$ cat config.mk
export PLATFORM = ihp-sg13g2
export DESIGN_NAME = ram_rd_streamer_flat
export DESIGN_NICKNAME = d
export VERILOG_FILES = /design/src/rtl/ram_rd_streamer_pkg.sv /design/src/rtl/ram_rd_streamer_if.sv /design/src/rtl/ram_rd_streamer_fifo.sv /design/src/rtl/ram_rd_streamer.sv /design/src/flat_wrapper.sv
export SDC_FILE = /design/constraint.sdc
export NUM_CORES = 1
export LEC_CHECK = 0
export BUFFER_PORTS_ARGS = -buffer_cell sg13g2_buf_4
export CORE_MARGIN = 22
export CORE_UTILIZATION = 30
export DETAILED_ROUTE_END_ITERATION = 16
export HOLD_SLACK_MARGIN = 0.08
export PLACE_DENSITY = 0.58
export RECOVER_POWER = 100
export SLEW_MARGIN = 20
export SYNTH_ARGS = -nofsm -noshare
export SYNTH_HDL_FRONTEND = slang
export SYNTH_SLANG_ARGS = --single-unit
$ cat constraint.sdc
create_clock -name clk1 -period 1.5 [get_ports clk1]
set_input_delay 0.3 -clock clk1 [delete_from_list [all_inputs] [get_ports clk1]]
set_output_delay 0.3 -clock clk1 [all_outputs]
set_load 0.05 [all_outputs]
$ cat src/rtl/ram_rd_streamer_pkg.sv
// ram_rd_pkg: shared types and default widths for the ram_rd_streamer slice.
//   rd_state_e : controller state encoding (IDLE, ISSUE, DRAIN)
//   RD_DATA_W  : default data width of the macro read port
//   RD_ADDR_W  : default address width of the macro read port
package ram_rd_pkg;

    localparam int RD_DATA_W = 32;
    localparam int RD_ADDR_W = 8;

    typedef enum logic [1:0] {
        IDLE  = 2'd0,
        ISSUE = 2'd1,
        DRAIN = 2'd2
    } rd_state_e;

endpackage

$ cat src/rtl/ram_rd_streamer_if.sv
// ram_rd_streamer_if: valid/ready word stream carrying data and a last flag.
//   m_valid : word available (producer)
//   m_ready : consumer accepts the word
//   m_data  : word payload, DATA_W bits
//   m_last  : final word of a burst
// Modports: master = producer side, slave = consumer side.
interface ram_rd_streamer_if #(
    parameter int DATA_W = 32
);
    logic              m_valid;
    logic              m_ready;
    logic [DATA_W-1:0] m_data;
    logic              m_last;

    modport master (output m_valid, output m_data, output m_last, input m_ready);
    modport slave  (input m_valid, input m_data, input m_last, output m_ready);
endinterface

$ cat src/rtl/ram_rd_streamer_fifo.sv
// rd_sync_fifo: synchronous FIFO, WIDTH bits wide and DEPTH (power of 2) deep.
//   clk, srst   : clock and synchronous active-high reset
//   push        : write push_data (ignored when full)
//   pop         : advance the head (ignored when empty)
//   head_data   : current head word, visible combinationally
//   full, empty : occupancy flags
//   count       : number of stored words, 0..DEPTH
module rd_sync_fifo #(
    parameter int WIDTH = 33,
    parameter int DEPTH = 4
) (
    input  logic                     clk,
    input  logic                     srst,
    input  logic                     push,
    input  logic [WIDTH-1:0]         push_data,
    input  logic                     pop,
    output logic [WIDTH-1:0]         head_data,
    output logic                     full,
    output logic                     empty,
    output logic [$clog2(DEPTH):0]   count
);
    localparam int AW = $clog2(DEPTH);
    localparam int CW = AW + 1;

    logic [WIDTH-1:0] mem_reg [DEPTH];
    logic [AW-1:0]    wr_ptr_reg;
    logic [AW-1:0]    rd_ptr_reg;
    logic [CW-1:0]    count_reg;
    logic             do_push;
    logic             do_pop;

    assign full    = (count_reg == CW'(DEPTH));
    assign empty   = (count_reg == '0);
    assign count   = count_reg;
    assign do_push = push && !full;
    assign do_pop  = pop && !empty;

    // Head is read asynchronously so the stream sees a word the cycle after it lands.
    assign head_data = mem_reg[rd_ptr_reg];

    always_ff @(posedge clk) begin
        if (do_push) begin
            mem_reg[wr_ptr_reg] <= push_data;
        end
    end

    always_ff @(posedge clk) begin
        if (srst) begin
            wr_ptr_reg <= '0;
            rd_ptr_reg <= '0;
            count_reg  <= '0;
        end else begin
            if (do_push) begin
                wr_ptr_reg <= wr_ptr_reg + 1'b1;
            end
            if (do_pop) begin
                rd_ptr_reg <= rd_ptr_reg + 1'b1;
            end
            case ({do_push, do_pop})
                2'b10:   count_reg <= count_reg + 1'b1;
                2'b01:   count_reg <= count_reg - 1'b1;
                default: count_reg <= count_reg;
            endcase
        end
    end
endmodule

$ cat src/rtl/ram_rd_streamer.sv
// ram_rd_streamer: burst read controller for port 1 of the ram_proj macro.
// Accepts {cmd_addr, cmd_len}, issues cs1/addr1 reads only while the return
// FIFO has room for every outstanding word, and streams results with m_last.
//   clk1, rst1        : clock and synchronous active-high reset
//   cmd_valid/ready   : command handshake; cmd_addr start, cmd_len 0..2^ADDR_W
//   cs1, addr1, dout1 : macro port-1 read interface (dout1 valid RD_LAT after cs1)
//   m_stream          : output word stream (master modport)
//   done              : one-cycle pulse after the burst completes
// Optional build macro RD_STREAM_STATS_EN adds stat_words / stat_stalls
// (saturating 32-bit counters of stream transfers and stalled cycles).
module ram_rd_streamer
    import ram_rd_pkg::*;
#(
    parameter int DATA_W     = RD_DATA_W,
    parameter int ADDR_W     = RD_ADDR_W,
    parameter int RD_LAT     = 1,
    parameter int FIFO_DEPTH = 4
) (
    input  logic                clk1,
    input  logic                rst1,
    input  logic                cmd_valid,
    output logic                cmd_ready,
    input  logic [ADDR_W-1:0]   cmd_addr,
    input  logic [ADDR_W:0]     cmd_len,
    output logic                cs1,
    output logic [ADDR_W-1:0]   addr1,
    input  logic [DATA_W-1:0]   dout1,
    ram_rd_streamer_if.master   m_stream,
    output logic                done
`ifdef RD_STREAM_STATS_EN
    ,
    output logic [31:0]         stat_words,
    output logic [31:0]         stat_stalls
`endif
);
    localparam int CNT_W = $clog2(FIFO_DEPTH) + 1;
    localparam int FLT_W = $clog2(RD_LAT + 1);

    rd_state_e         state_reg, state_next;
    logic [ADDR_W-1:0] ptr_reg;
    logic [ADDR_W-1:0] addr1_reg;
    logic [ADDR_W:0]   remain_reg;
    logic              done_reg;
    logic [RD_LAT-1:0] pipe_valid_reg, pipe_valid_next;
    logic [RD_LAT-1:0] pipe_last_reg, pipe_last_next;
    logic [FLT_W-1:0]  inflight;
    logic [CNT_W-1:0]  fifo_count;
    logic              fifo_full, fifo_empty;
    logic [DATA_W:0]   fifo_head;
    logic              cmd_fire, credit, issue, last_issue, push, pop, head_last;

    assign cmd_ready  = (state_reg == IDLE);
    assign cmd_fire   = cmd_valid && cmd_ready;

    // Reads still in the latency pipeline are counted against FIFO space,
    // including the one landing this cycle, so a push can never hit a full FIFO.
    always_comb begin
        inflight = '0;
        for (int i = 0; i < RD_LAT; i++) begin
            inflight = inflight + FLT_W'(pipe_valid_reg[i]);
        end
    end

    assign credit     = !fifo_full && ((int'(fifo_count) + int'(inflight)) < FIFO_DEPTH);
    assign issue      = (state_reg == ISSUE) && credit;
    assign last_issue = issue && (remain_reg == (ADDR_W+1)'(1));
    assign cs1        = issue;
    assign addr1      = issue ? ptr_reg : addr1_reg;

    // Latency tracker: stage 0 captures the issue, the tail stage marks dout1 valid.
    assign pipe_valid_next[0] = issue;
    assign pipe_last_next[0]  = last_issue;
    generate
        for (genvar gi = 1; gi < RD_LAT; gi++) begin : g_lat
            assign pipe_valid_next[gi] = pipe_valid_reg[gi-1];
            assign pipe_last_next[gi]  = pipe_last_reg[gi-1];
        end
    endgenerate

    always_ff @(posedge clk1) begin
        if (rst1) begin
            pipe_valid_reg <= '0;
            pipe_last_reg  <= '0;
        end else begin
            pipe_valid_reg <= pipe_valid_next;
            pipe_last_reg  <= pipe_last_next;
        end
    end

    assign push = pipe_valid_reg[RD_LAT-1];

    rd_sync_fifo #(
        .WIDTH (DATA_W + 1),
        .DEPTH (FIFO_DEPTH)
    ) u_fifo (
        .clk       (clk1),
        .srst      (rst1),
        .push      (push),
        .push_data ({pipe_last_reg[RD_LAT-1], dout1}),
        .pop       (pop),
        .head_data (fifo_head),
        .full      (fifo_full),
        .empty     (fifo_empty),
        .count     (fifo_count)
    );

    // Gate the head so the stream reads as zero whenever nothing is buffered.
    assign head_last        = !fifo_empty && fifo_head[DATA_W];
    assign m_stream.m_valid = !fifo_empty;
    assign m_stream.m_data  = fifo_empty ? '0 : fifo_head[DATA_W-1:0];
    assign m_stream.m_last  = head_last;
    assign pop              = !fifo_empty && m_stream.m_ready;

    always_comb begin
        state_next = state_reg;
        unique case (state_reg)
            IDLE:    if (cmd_fire && (cmd_len != '0)) state_next = ISSUE;
            ISSUE:   if (last_issue) state_next = DRAIN;
            DRAIN:   if (pop && head_last) state_next = IDLE;
            default: state_next = IDLE;
        endcase
    end

    always_ff @(posedge clk1) begin
        if (rst1) begin
            state_reg  <= IDLE;
            ptr_reg    <= '0;
            addr1_reg  <= '0;
            remain_reg <= '0;
            done_reg   <= 1'b0;
        end else begin
            state_reg <= state_next;
            done_reg  <= (cmd_fire && (cmd_len == '0)) ||
                         ((state_reg == DRAIN) && pop && head_last);
            if (cmd_fire) begin
                ptr_reg    <= cmd_addr;
                remain_reg <= cmd_len;
            end else if (issue) begin
                ptr_reg    <= ptr_reg + 1'b1;
                remain_reg <= remain_reg - 1'b1;
                addr1_reg  <= ptr_reg;
            end
        end
    end

    assign done = done_reg;

`ifdef RD_STREAM_STATS_EN
    logic [31:0] stat_words_reg;
    logic [31:0] stat_stalls_reg;

    always_ff @(posedge clk1) begin
        if (rst1) begin
            stat_words_reg  <= '0;
            stat_stalls_reg <= '0;
        end else begin
            if (pop && (stat_words_reg != '1)) begin
                stat_words_reg <= stat_words_reg + 1'b1;
            end
            if (!fifo_empty && !m_stream.m_ready && (stat_stalls_reg != '1)) begin
                stat_stalls_reg <= stat_stalls_reg + 1'b1;
            end
        end
    end

    assign stat_words  = stat_words_reg;
    assign stat_stalls = stat_stalls_reg;
`endif
endmodule

$ cat src/flat_wrapper.sv
// flat-port wrapper written by rule: the top's interface ports become plain ports
module ram_rd_streamer_flat import ram_rd_pkg::*;
#(
    parameter int DATA_W     = RD_DATA_W,
    parameter int ADDR_W     = RD_ADDR_W,
    parameter int RD_LAT     = 1,
    parameter int FIFO_DEPTH = 4
)
  (clk1, rst1, cmd_valid, cmd_ready, cmd_addr, cmd_len, cs1, addr1, dout1, done, m_stream_m_valid, m_stream_m_data, m_stream_m_last, m_stream_m_ready);
  ram_rd_streamer_if #(.DATA_W(DATA_W)) m_stream_i ();
  input  logic clk1;
  input  logic rst1;
  input  logic cmd_valid;
  output logic cmd_ready;
  input  logic [ADDR_W-1:0] cmd_addr;
  input  logic [ADDR_W:0] cmd_len;
  output logic cs1;
  output logic [ADDR_W-1:0] addr1;
  input  logic [DATA_W-1:0] dout1;
  output logic done;
  output wire logic [$bits(m_stream_i.m_valid)-1:0] m_stream_m_valid;
  output wire logic [$bits(m_stream_i.m_data)-1:0] m_stream_m_data;
  output wire logic [$bits(m_stream_i.m_last)-1:0] m_stream_m_last;
  input wire logic [$bits(m_stream_i.m_ready)-1:0] m_stream_m_ready;
  assign m_stream_m_valid = m_stream_i.m_valid;
  assign m_stream_m_data = m_stream_i.m_data;
  assign m_stream_m_last = m_stream_i.m_last;
  assign m_stream_i.m_ready = m_stream_m_ready;
  ram_rd_streamer #(.DATA_W(DATA_W), .ADDR_W(ADDR_W), .RD_LAT(RD_LAT), .FIFO_DEPTH(FIFO_DEPTH)) u_core (.clk1(clk1), .rst1(rst1), .cmd_valid(cmd_valid), .cmd_ready(cmd_ready), .cmd_addr(cmd_addr), .cmd_len(cmd_len), .cs1(cs1), .addr1(addr1), .dout1(dout1), .m_stream(m_stream_i), .done(done));
endmodule
Word-level counts from Yosys, hierarchy flattened. Memory sizes are Yosys's and may differ from the RTL's. A register that Yosys moved wholly into a read port is not among the register bits. Cells that the tools add are included.

Equality and inequality tests: 9. Add/sub/neg operators: 7. Reduce and logical (&&, ||, !) cells: 23. Order comparisons: 1. Multiplexer cells: 15.

Operator list (number): < comparator 32 x 4 -> 1 bit, second input constant (1); two-way mux 32 bit (1); two-way mux 8 bit (3); two-way mux 9 bit (2); logical AND 1 bit (13); two-way mux 2 bit (5); == test 9 x 1 -> 1 bit, second input constant (1); logical NOT 9 bit (1); nonzero test 9 bit (1); subtractor 9 x 1 -> 9 bit, second input constant (1); adder 8 x 1 -> 8 bit, second input constant (1); one-hot mux 2 bit (3 select lines) (1); one-hot mux 3 bit (2 select lines) (1); adder 2 x 1 -> 2 bit, second input constant (2); adder 3 x 1 -> 4 bit (1); == test 2 x 1 -> 1 bit, second input constant (2); == test 2 bit, second input constant (2); inequality test 2 x 1 -> 1 bit, second input constant (2); nonzero test 2 bit (2); adder 3 x 1 -> 3 bit, second input constant (1); == test 3 bit, second input constant (1); logical NOT 3 bit (1); AND reduction 3 bit (1); subtractor 3 x 1 -> 3 bit, second input constant (1); other kinds (5) (7).

Register bits: 37. Memories: 1. Output and inout port bits: 45. Input bits: 53. Bits in writable memories: 132.

Memories: u_core.u_fifo.mem_reg (depth 4, width 33, rd ports 1, clocked after Yosys merged registers in 1, write ports 1, line ram_rd_streamer_fifo.sv:25) `logic [WIDTH-1:0] mem_reg [DEPTH];`.

Longest topological paths before layout. Gate-level depths: netlist (run 1).

Depth in word-level cells: 7. Mapped depth: 8. Gate-level depth less buffers: 5.

By module. From an unflattened synthesis (run 1), not the netlist that was laid out.

Cell total of the unflattened synthesis: 584. Area total of the unflattened synthesis: 14765.5 µm².

Modules (own cells, without submodules): rd_sync_fifo (cells each 382, instances 1, area each 11570.4 µm², seq. area each 6907.4 µm²); ram_rd_streamer (cells each 202, instances 1, area each 3195.0 µm², seq. area each 1469.7 µm²).

Worst setup path after synthesis (run 1). No wires, ideal clock.

Path kind: reg2out. Start: register u_core.u_fifo.count_reg[2], in the netlist u_core.u_fifo.count[2]. End: output port m_stream_m_data[22]. Data arrival time: 1.034 ns. Path buffers: 3. Cell stages (with the launch flop): 6. Setup slack: 0.166 ns. Path through: dfrbpq_1 -> buf_16 -> or3_1 -> buf_2 -> buf_1 -> and2_1.

Longest elaborated chain between the ends: 2.

Ends and longest elaborated chain: from (decl) (line ram_rd_streamer_fifo.sv:28) `logic [CW-1:0] count_reg;`; from (signal assigned) (line ram_rd_streamer_fifo.sv:60) `2'b10: count_reg <= count_reg + 1'b1;`; from (signal assigned) (line ram_rd_streamer_fifo.sv:61) `2'b01: count_reg <= count_reg - 1'b1;`; from (signal assigned) (line ram_rd_streamer_fifo.sv:62) `default: count_reg <= count_reg;`; logical NOT 3 bit (line ram_rd_streamer_fifo.sv:33) `assign empty = (count_reg == '0);`; two-way mux 32 bit (line ram_rd_streamer.sv:110) `assign m_stream.m_data = fifo_empty ? '0 : fifo_head[DATA_W-1:0];`; to (decl) (line flat_wrapper.sv:22) `output wire logic [$bits(m_stream_i.m_data)-1:0] m_stream_m_data;`.

Every way passes these cells.

Worst setup path after layout (run 1).
Start: register u_core.u_fifo.count_reg[1], in the netlist u_core.u_fifo.count[1]. End: output port addr1[5].

Longest elaborated chain between the ends: 5. Elaborated cells on any way between the ends: 7. Those cells by class: add/sub (1); order compare (1); eq/ne (1); mux (1); reduce/logical (3).

Ends and longest elaborated chain: adder 3 x 1 -> 4 bit or == test 3 bit (tied branches) (line ram_rd_streamer.sv:64, ram_rd_streamer_fifo.sv:32); < comparator 32 x 4 -> 1 bit or logical NOT 1 bit (tied branches) (line ram_rd_streamer.sv:64) `assign credit = !fifo_full && ((int'(fifo_count) + int'(inflight)) < FIFO_DEPTH);`; logical AND 1 bit * (line ram_rd_streamer.sv:64); logical AND 1 bit * (line ram_rd_streamer.sv:65) `assign issue = (state_reg == ISSUE) && credit;`; two-way mux 8 bit *; to (decl) (line flat_wrapper.sv:18) `output logic [ADDR_W-1:0] addr1;`.

Every way passes the cells marked *; elsewhere a longest branch is shown, timed or not.

==> results of run 1 <==
## cells in the mapped netlist, types with 10 or more instances
master and instances:
dfrbpq_1 171, mux2_1 139, mux4_1 33, buf_1 15, buf_8 15, and2_1 46
nor2_1 16, a21oi_1 15, o21ai_1 16, nand3_1 11, nor3_1 10, buf_4 11
## logic make-up (layout without fill, tap and decap cells)
family	Yosys count	count (layout)	synth area share, %
flops	171	171	56.1
simple gates	136	136	9.07
mux	173	173	25.4
buf+inv	56	262	5.22
compound gates	44	44	3.10
other cells	1	171	0.0486
xor+xnor	11	11	1.07
## repair_timing
| action | in CTS | in global routing |
|---|---|---|
| setup buffers | 27 | 11 |
| pin swaps | 9 | 10 |
| gates cloned | 0 | 0 |
| resized for setup | 50 | 31 |
| endpoints found under the setup margin | 44 | 48 |
| hold buffers | 1 | 0 |
| hold endpoints to repair | 3 | 0 |
## metal layers
layer | up-vias | share of wire (%)
Metal1 | 2903 | -
Metal2 | 2335 | 50
Metal3 | 12 | 50
Metal4 | 0 | 0.073
Metal5 | - | 0
## final timing paths
check,from,end,cells past startpoint
max,u_core.u_fifo.count[1],addr1[5],5
min,dout1[1],u_core.u_fifo.mem_reg[1][1],2
max reg2reg,u_core.u_fifo.count[1],u_core.remain_reg[8],13
min reg2reg,u_core.u_fifo.mem_reg[1][27],u_core.u_fifo.mem_reg[1][27],1
## final cells by class
cell class / count / area [µm²]
repair buffers: 196 / 2800
multi-input cells: 364 / 5790
tie cells: 171 / 1240
clock inverters: 11 / 59.9
clock buffers: 49 / 1500
flip-flops and latches: 171 / 8390
fillers: 2906 / 29000
inverters: 6 / 38.1
## metrics by stage
step	power, mW	setup slack (ns)
finish	14.3	-0.0100
global route	14.8	-0.0952
CTS	14.3	-0.0350
detailed placement	9.51	0.113
global placement	9.49	0.141
floorplan	8.97	0.166
## report_power, final
group	internal (mW)	switching, mW
clock	3.18	1.50
sequential	7.38	0.322
combinational	1.17	0.754
## worst max-delay path, cell delays in order (launching register included)
cell and delay (ns):
dfrbpq_2 0.20, nand3_1 0.11, nand3_1 0.11, buf_8 0.11, mux2_1 0.20, buf_8 0.11
==> metrics.txt, run 1 <==
clock sinks=171; Distinct cells, synth=38; GRT overflow=0; IO Pins=98; Final WS setup=-0.0100 ns; GP Congestion=0.525; Worst Setup Start Kind=register; P per Cell Area=722 nW/µm²; Routed WL=27,200 µm; synthesized cell area=14,900 µm²; Metal2 wire length=13,700 µm; Pleak=1970 nW; Metal3 routed WL=13,500 µm; worst-skew pair later-pin latency=0.37 ns; row count=58; Cells after DPL=873; CTS Buffer Depth=3; Syn-to-layout area delta=32.7%; Iter 0 DRT Violations=160; crit path capture type=output port; Yosys reg bits=171; GRT Metal2 Usage=11.6%; CP max FO=8; GRT Max-Usage Layer=Metal2; core area=48,800 µm²; IR drop worst, VDD=14.0 mV; Slew headroom=89.2%; failing checks=max-fanout violations, negative setup slack; Tapcells=0; Pre-antenna DRT Iters=4; data arrival time at the worst-slack endpoint=1.21 ns; routed wl Metal4=20 µm; top cells by area, synth=dfrbpq_1, mux2_1, mux4_1; die width=267 µm; Setup Skew=0.00744 ns; CP Class=register to output port; leading cell type in the layout, fill and taps excluded=tiehi; post-layout util=40.6%; n_diodes=0; max reg flops=132; crit share post-route=101%; share of cells above drive strength 1=22.1%; Min Hold Slack=0.131 ns; clk slew on worst S/H paths=0.03 ns; number of hold violations in the final report=0; outcome=finished, violations left; Worst R2R Setup Slack=0.03 ns; Nets=1,012; Cell Area, Placed=17,400 µm²; Routed Antenna Nets=0; Die ar.=71,400 µm²; post-synthesis sequential area ratio=56.1%; vias per cell=5.42; Synth top area share=56.1%; final std cells w/o fill=968; unrepaired setup endpoints after global routing=yes; Synth Flop Type=dfrbpq_1; HP Class=input pin to register; vias in the first global route=6,108; DRC errors left=0; Die Ht=267 µm; Least-Margin Pin Slew=0.272 ns; largest net degree at the start of global routing=17; IO Port Bufs=97; Setup TNS=-0.0180 ns; Mapped Cells=592; # setup viols final=2; fmax=662 MHz; total of max-cap violations=0; Final min period=1.51 ns; initial core utilization=30.6%; CTS Root Buffer Type=buf_8; H-tree depth=5; GRT Metal4 Usage=0%; TritonCTS Buffers=49; max-fanout violation count=1; Yosys warning total=1; global-route wire length before repair=42,300 µm; vias post-DR=5,250; TritonCTS clock tree=done; most frequent cells in the layout=tiehi, dfrbpq_1, mux2_1, buf_4, buf_8; WL/cell=28.1 µm; max-slew violations=0; Metal3 Track Usage GR=9.21%; Crit path required time=1.20 ns; antenna violations before repair=0; post-route cell area=19,800 µm²; syn_area_per_cell=25.2 µm²; All-Layer GR Usage=5.15%; Synth area leader=dfrbpq_1; post-DP HPWL=20,100 µm
Power figures use the tool's default switching activity.
==> inputs of run 2 (changes only) <==
--- a/constraint.sdc
+++ b/constraint.sdc
@@ -3,2 +3,2 @@
 set_output_delay 0.3 -clock clk1 [all_outputs]
-set_load 0.05 [all_outputs]
+set_load 0.005 [all_outputs]
==> metrics.txt, run 2 (synthesis gave the netlist of run 1 again) <==
outcome=finished, violations left (unchanged); failing checks=max-fanout violations (was max-fanout violations, negative setup slack); number of hold violations in the final report=0 (unchanged); max-slew violations=0 (unchanged); Min Hold Slack=0.129 ns (was 0.131 ns); Multi-input gate area=5780 µm² (was 5790 µm²); Slowest cell on crit path=dfrbpq_2 (unchanged); # setup viols final=0 (was 2); Pint=11.7 mW (about the same); antenna violations before repair=0 (unchanged); row count=58 (unchanged); P per Cell Area=714 nW/µm² (was 722 nW/µm²); Final min period=1.48 ns (was 1.51 ns); pre-CTS setup slack=0.181 ns (was 0.113 ns); post-DP HPWL=20,000 µm (was 20,100 µm); reg2reg end=u_core.u_fifo.mem_reg[3][14] (was u_core.remain_reg[8]); DRC errors left=0 (unchanged); total of max-cap violations=0 (unchanged); largest net degree at the start of global routing=17 (unchanged); core area=48,800 µm² (unchanged); Die ar.=71,400 µm² (unchanged); n_diodes=0 (unchanged); CP Class=register to output port (unchanged); part of the power in the clock network=33.3% (was 32.8%); Crit path largest cell delay=0.19 ns (was 0.20 ns); Worst R2R Setup Slack=0.11 ns (was 0.03 ns); Hold EP=u_core.u_fifo.mem_reg[1][14] (was u_core.u_fifo.mem_reg[1][1]); Routed Antenna Nets=0 (unchanged); hold depth=2 (unchanged); Die Ht=267 µm (unchanged); Pleak=1980 nW (was 1970 nW); CTS Root Buffer Type=buf_8 (unchanged); Metal2 wire length=13,000 µm (was 13,700 µm); Final WS setup=0.0204 ns (was -0.0100 ns); Reg2Reg Depth=8 (was 13); leading cell type in the layout, fill and taps excluded=tiehi (unchanged); HP Class=input pin to register (unchanged); Routed WL=26,700 µm (was 27,200 µm); WL/cell=27.7 µm (was 28.1 µm); total power draw=14.0 mW (was 14.3 mW); Gate power share=11.9% (was 13.4%); global-route wire length before repair=41,300 µm (was 42,300 µm); TritonCTS clock tree=done (unchanged); Setup Skew=0.00875 ns (was 0.00744 ns); max-fanout violation count=1 (unchanged); vias post-DR=5,261 (was 5,250); filler instances=2,894 (was 2,906); crit path capture type=output port (unchanged); Iter 0 DRT Violations=136 (was 160); Crit path required time=1.20 ns (about the same); All-Layer GR Usage=5.03% (was 5.15%); NetSw=2.36 mW (was 2.58 mW); GP Congestion=0.528 (was 0.525); Reg power frac=54.8% (was 53.8%); clk slew on worst S/H paths=0.03 ns (about the same); IO Pins=98 (unchanged); Syn-to-layout area delta=31.6% (was 32.7%); IO Port Bufs=97 (unchanged); max reg flops=132 (unchanged); H-tree depth=5 (unchanged); FF/Latch Area=8390 µm² (unchanged); Metal3 routed WL=13,500 µm (about the same); TritonCTS Buffers=49 (unchanged); Nets=1,008 (was 1,012); Pre-antenna DRT Iters=4 (unchanged); worst-skew pair later-pin latency=0.37 ns (about the same); switch share=16.8% (was 18.0%); CP max FO=7 (was 8); Least-Margin Pin Slew=0.245 ns (was 0.272 ns); worst path cell trace=buf_8 -> or3_1 -> buf_8 -> buf_8 -> and2_2 -> buf_4 (was nand3_1 -> nand3_1 -> buf_8 -> mux2_1 -> buf_8); most frequent cells in the layout=tiehi, dfrbpq_1, mux2_1, buf_4, buf_1 (was tiehi, dfrbpq_1, mux2_1, buf_4, buf_8); Setup TNS=0 ns (was -0.0180 ns); Tapcells=0 (unchanged); Worst Setup Start Kind=register (unchanged); vias in the first global route=6,008 (was 6,108); initial core utilization=30.6% (unchanged); CTS Buffer Depth=3 (unchanged); IR drop worst, VDD=4.81 mV (was 14.0 mV); R2R Path Start=u_core.u_fifo.count[0] (was u_core.u_fifo.count[1]); data arrival time at the worst-slack endpoint=1.18 ns (was 1.21 ns); unrepaired setup endpoints after global routing=yes (unchanged); HP Start=dout1[14] (was dout1[1]); fmax=676 MHz (was 662 MHz); crit-path most repeated cell=buf_8; GRT overflow=0 (unchanged); die width=267 µm (unchanged); Slew headroom=90.2% (was 89.2%); routed wl Metal4=176 µm (was 20 µm); Critical Path Start=u_core.u_fifo.count[0] (was u_core.u_fifo.count[1]); vias per cell=5.46 (was 5.42); clock sinks=171 (unchanged); share of cells above drive strength 1=21.9% (was 22.1%); crit share post-route=98.6% (was 101%)
run 2: final cells by class:
cell class	count	area share (%)
clock buffers	49	7.65
clock inverters	11	0.304
inverters	6	0.203
multi-input cells	364	29.4
flip-flops and latches	171	42.7
tie cells	171	6.31
repair buffers	192	13.5
run 2: worst max-delay path by stage:
stage	to	slack, ns
3_3_place_gp	m_stream_m_data[10]	0.20
6_report	m_stream_m_last	0.02
2_1_floorplan	m_stream_m_data[10]	0.37
3_5_place_dp	m_stream_m_data[2]	0.18
5_1_grt	addr1[5]	-0.08
4_1_cts	m_stream_m_data[1]	-0.02
run 2: worst max-delay path, delay by kind of cell (launching register included):
| kind | cells | cell delay (ns) |
|---|---|---|
| DFF | 1 | 0.19 |
| buffers and inverters | 4 | 0.36 |
| and+or+nand+nor | 2 | 0.27 |
run 2: routing by layer:
metal | track usage, % | vias up | part of all wire (%)
Metal5 | 0 | - | 0
Metal4 | 0 | 0 | 0.66
Metal3 | 9.27 | 30 | 51
Metal2 | 11.0 | 2329 | 49
Metal1 | - | 2902 | -
run 2: power by group through the flow:
| stage | Clock [mW] | Sequential [mW] | Combinational [mW] |
|---|---|---|---|
| floorplan | 0 | 7.62 | 1.17 |
| global placement | 0 | 7.75 | 1.56 |
| detailed placement | 0 | 7.75 | 1.56 |
| CTS | 4.77 | 7.70 | 1.65 |
| global route | 4.99 | 7.77 | 1.83 |
| finish | 4.68 | 7.69 | 1.67 |
run 2: what timing repair did:
action                                  CTS  global route
setup buffers                            15            15
hold buffers                              1             0
hold endpoints to repair                  1             0
resized for setup                        44            19
pin swaps                                 4             6
endpoints found under the setup margin   44            43
run 2: metrics by stage:
| stage | cell area (µm²) | instances | utilization, % |
|---|---|---|---|
| finish | 19700 | 964 | 40.3 |
| global route | 19700 | 964 | 40.3 |
| CTS | 19400 | 949 | 39.7 |
| detailed placement | 17400 | 873 | 35.7 |
| global placement | 17400 | 873 | 35.7 |
| floorplan | 16200 | 762 | - |
==> inputs of run 3 (changes only) <==
- PLACE_DENSITY: 0.58 -> 0.56
==> metrics.txt, run 3 (synthesis gave the netlist of run 1 again) <==
fmax=653 MHz (was 676 MHz); crit share post-route=102% (was 98.6%); antenna violations before repair=0 (unchanged); max reg flops=132 (unchanged); vias in the first global route=6,034 (was 6,008); Final WS setup=-0.0322 ns (was 0.0204 ns); TritonCTS Buffers=49 (unchanged); CTS Buffer Depth=3 (unchanged); DRC errors left=0 (unchanged); Cells after DPL=875 (was 873); GP Congestion=0.524 (was 0.528); TritonCTS clock tree=done (unchanged); pre-CTS setup slack=0.176 ns (was 0.181 ns); Routed WL=27,700 µm (was 26,700 µm); n_diodes=0 (unchanged); IO Port Bufs=97 (unchanged); Crit path required time=1.20 ns (about the same); initial core utilization=30.6% (unchanged); Syn-to-layout area delta=32.4% (was 31.6%); Worst Setup Start Kind=register (unchanged); leading cell type in the layout, fill and taps excluded=tiehi (unchanged); clock sinks=171 (unchanged); Routed Antenna Nets=0 (unchanged); most frequent cells in the layout=tiehi, dfrbpq_1, mux2_1, buf_4 (was tiehi, dfrbpq_1, mux2_1, buf_4, buf_1); Die ar.=71,400 µm² (unchanged); post-layout util=40.5% (was 40.3%); final std cells w/o fill=969 (was 964); WL/cell=28.6 µm (was 27.7 µm); IR drop worst, VDD=11.9 mV (was 4.81 mV); HP Class=input pin to register (unchanged); # setup viols final=25 (was 0); number of hold violations in the final report=0 (unchanged); global-route wire length before repair=42,500 µm (was 41,300 µm); Iter 0 DRT Violations=156 (was 136); GRT overflow=0 (unchanged); Least-Margin Pin Slew=0.286 ns (was 0.245 ns); CTS Root Buffer Type=buf_8 (unchanged); routed wl Metal4=286 µm (was 176 µm); unrepaired setup endpoints after global routing=yes (unchanged); largest net degree at the start of global routing=17 (unchanged); Die Ht=267 µm (unchanged); data arrival time at the worst-slack endpoint=1.23 ns (was 1.18 ns); worst-skew pair later-pin latency=0.38 ns (was 0.37 ns); post-DP HPWL=20,300 µm (was 20,000 µm); total of max-cap violations=0 (unchanged); clk slew on worst S/H paths=0.03 ns (about the same); max-slew violations=0 (unchanged); Final min period=1.53 ns (was 1.48 ns); die width=267 µm (unchanged); Tapcells=0 (unchanged); IO Pins=98 (unchanged); P per Cell Area=712 nW/µm² (was 714 nW/µm²); vias per cell=5.46 (about the same); share of cells above drive strength 1=22.3% (was 21.9%); crit path capture type=output port (unchanged); Setup Skew=0.00833 ns (was 0.00875 ns); Metal2 wire length=14,100 µm (was 13,000 µm); failing checks=max-fanout violations, negative setup slack (was max-fanout violations); Pleak=1960 nW (was 1980 nW); total power draw=14.1 mW (was 14.0 mW); CP max FO=8 (was 7); H-tree depth=5 (unchanged); row count=58 (unchanged); Setup TNS=-0.610 ns (was 0 ns); Nets=1,013 (was 1,008); max-fanout violation count=1 (unchanged); Reg2Reg Depth=7 (was 8); hold depth=2 (unchanged); Metal3 routed WL=13,300 µm (was 13,500 µm); Pre-antenna DRT Iters=4 (unchanged); filler instances=2,928 (was 2,894); vias post-DR=5,287 (was 5,261); Slew headroom=88.6% (was 90.2%); CP Class=register to output port (unchanged); core area=48,800 µm² (unchanged); outcome=finished, violations left (unchanged); All-Layer GR Usage=5.21% (was 5.03%)
[run 3: cell count changes in the layout (fill, tap and decap cells not counted), sizes merged]
cell,delta
dlygate4sd3,+5
[run 3: repair_timing]
item                                    in CTS  in global routing
endpoints found under the hold margin        3                  8
setup buffers                               18                 10
gates resized for setup                     46                 23
endpoints found under the setup margin      44                 44
hold buffers                                 1                  5
pin swaps                                    6                 11
[run 3: path summary, 6_finish.rpt]
path | to | slack [ns] | from
worst min register to register | u_core.u_fifo.mem_reg[2][24] | 0.31 | u_core.u_fifo.mem_reg[2][24]
worst max register to register | u_core.u_fifo.mem_reg[2][30] | 0.06 | u_core.u_fifo.count[0]
worst max-delay path | m_stream_m_data[16] | -0.03 | u_core.u_fifo.count[0]
worst min-delay path | u_core.u_fifo.mem_reg[3][14] | 0.13 | dout1[14]
[run 3: layout make-up]
type,instances,area [µm²],share of cell area [%]
repair buffers,197,2760,14.0
inverters,6,39.9,0.202
flip-flops and latches,171,8390,42.4
clock inverters,11,59.9,0.303
multi-input cells,364,5790,29.2
clock buffers,49,1500,7.60
tie cells,171,1240,6.27
[run 3: metrics by stage]
stage	area (µm²)	hold slack, ns
after global routing	19800	0.0820
after floorplan	16200	0.299
after CTS	19500	0.0968
after detailed placement	17500	0.309
after global placement	17500	0.308
final	19800	0.129
[run 3: power breakdown]
part | switching [mW] | internal (mW)
clock | 1.49 | 3.18
combinational | 0.577 | 1.13
sequential | 0.324 | 7.38
total | 2.39 | 11.7
[run 3: routing by layer]
layer / vias to the layer above / global-route usage, % / share of wire [%]
Metal1: 2906 / - / -
Metal2: 2331 / 12.0 / 51
Metal3: 50 / 9.11 / 48
Metal4: 0 / 0 / 1.0
Metal5: - / 0 / 0
[run 3: worst max-delay path, stage by stage, from the launching register on]
cell and delay [ns]:
dfrbpq_2 0.20, buf_8 0.08, or3_2 0.23, buf_8 0.12
buf_16 0.08, and2_1 0.07, buf_4 0.07
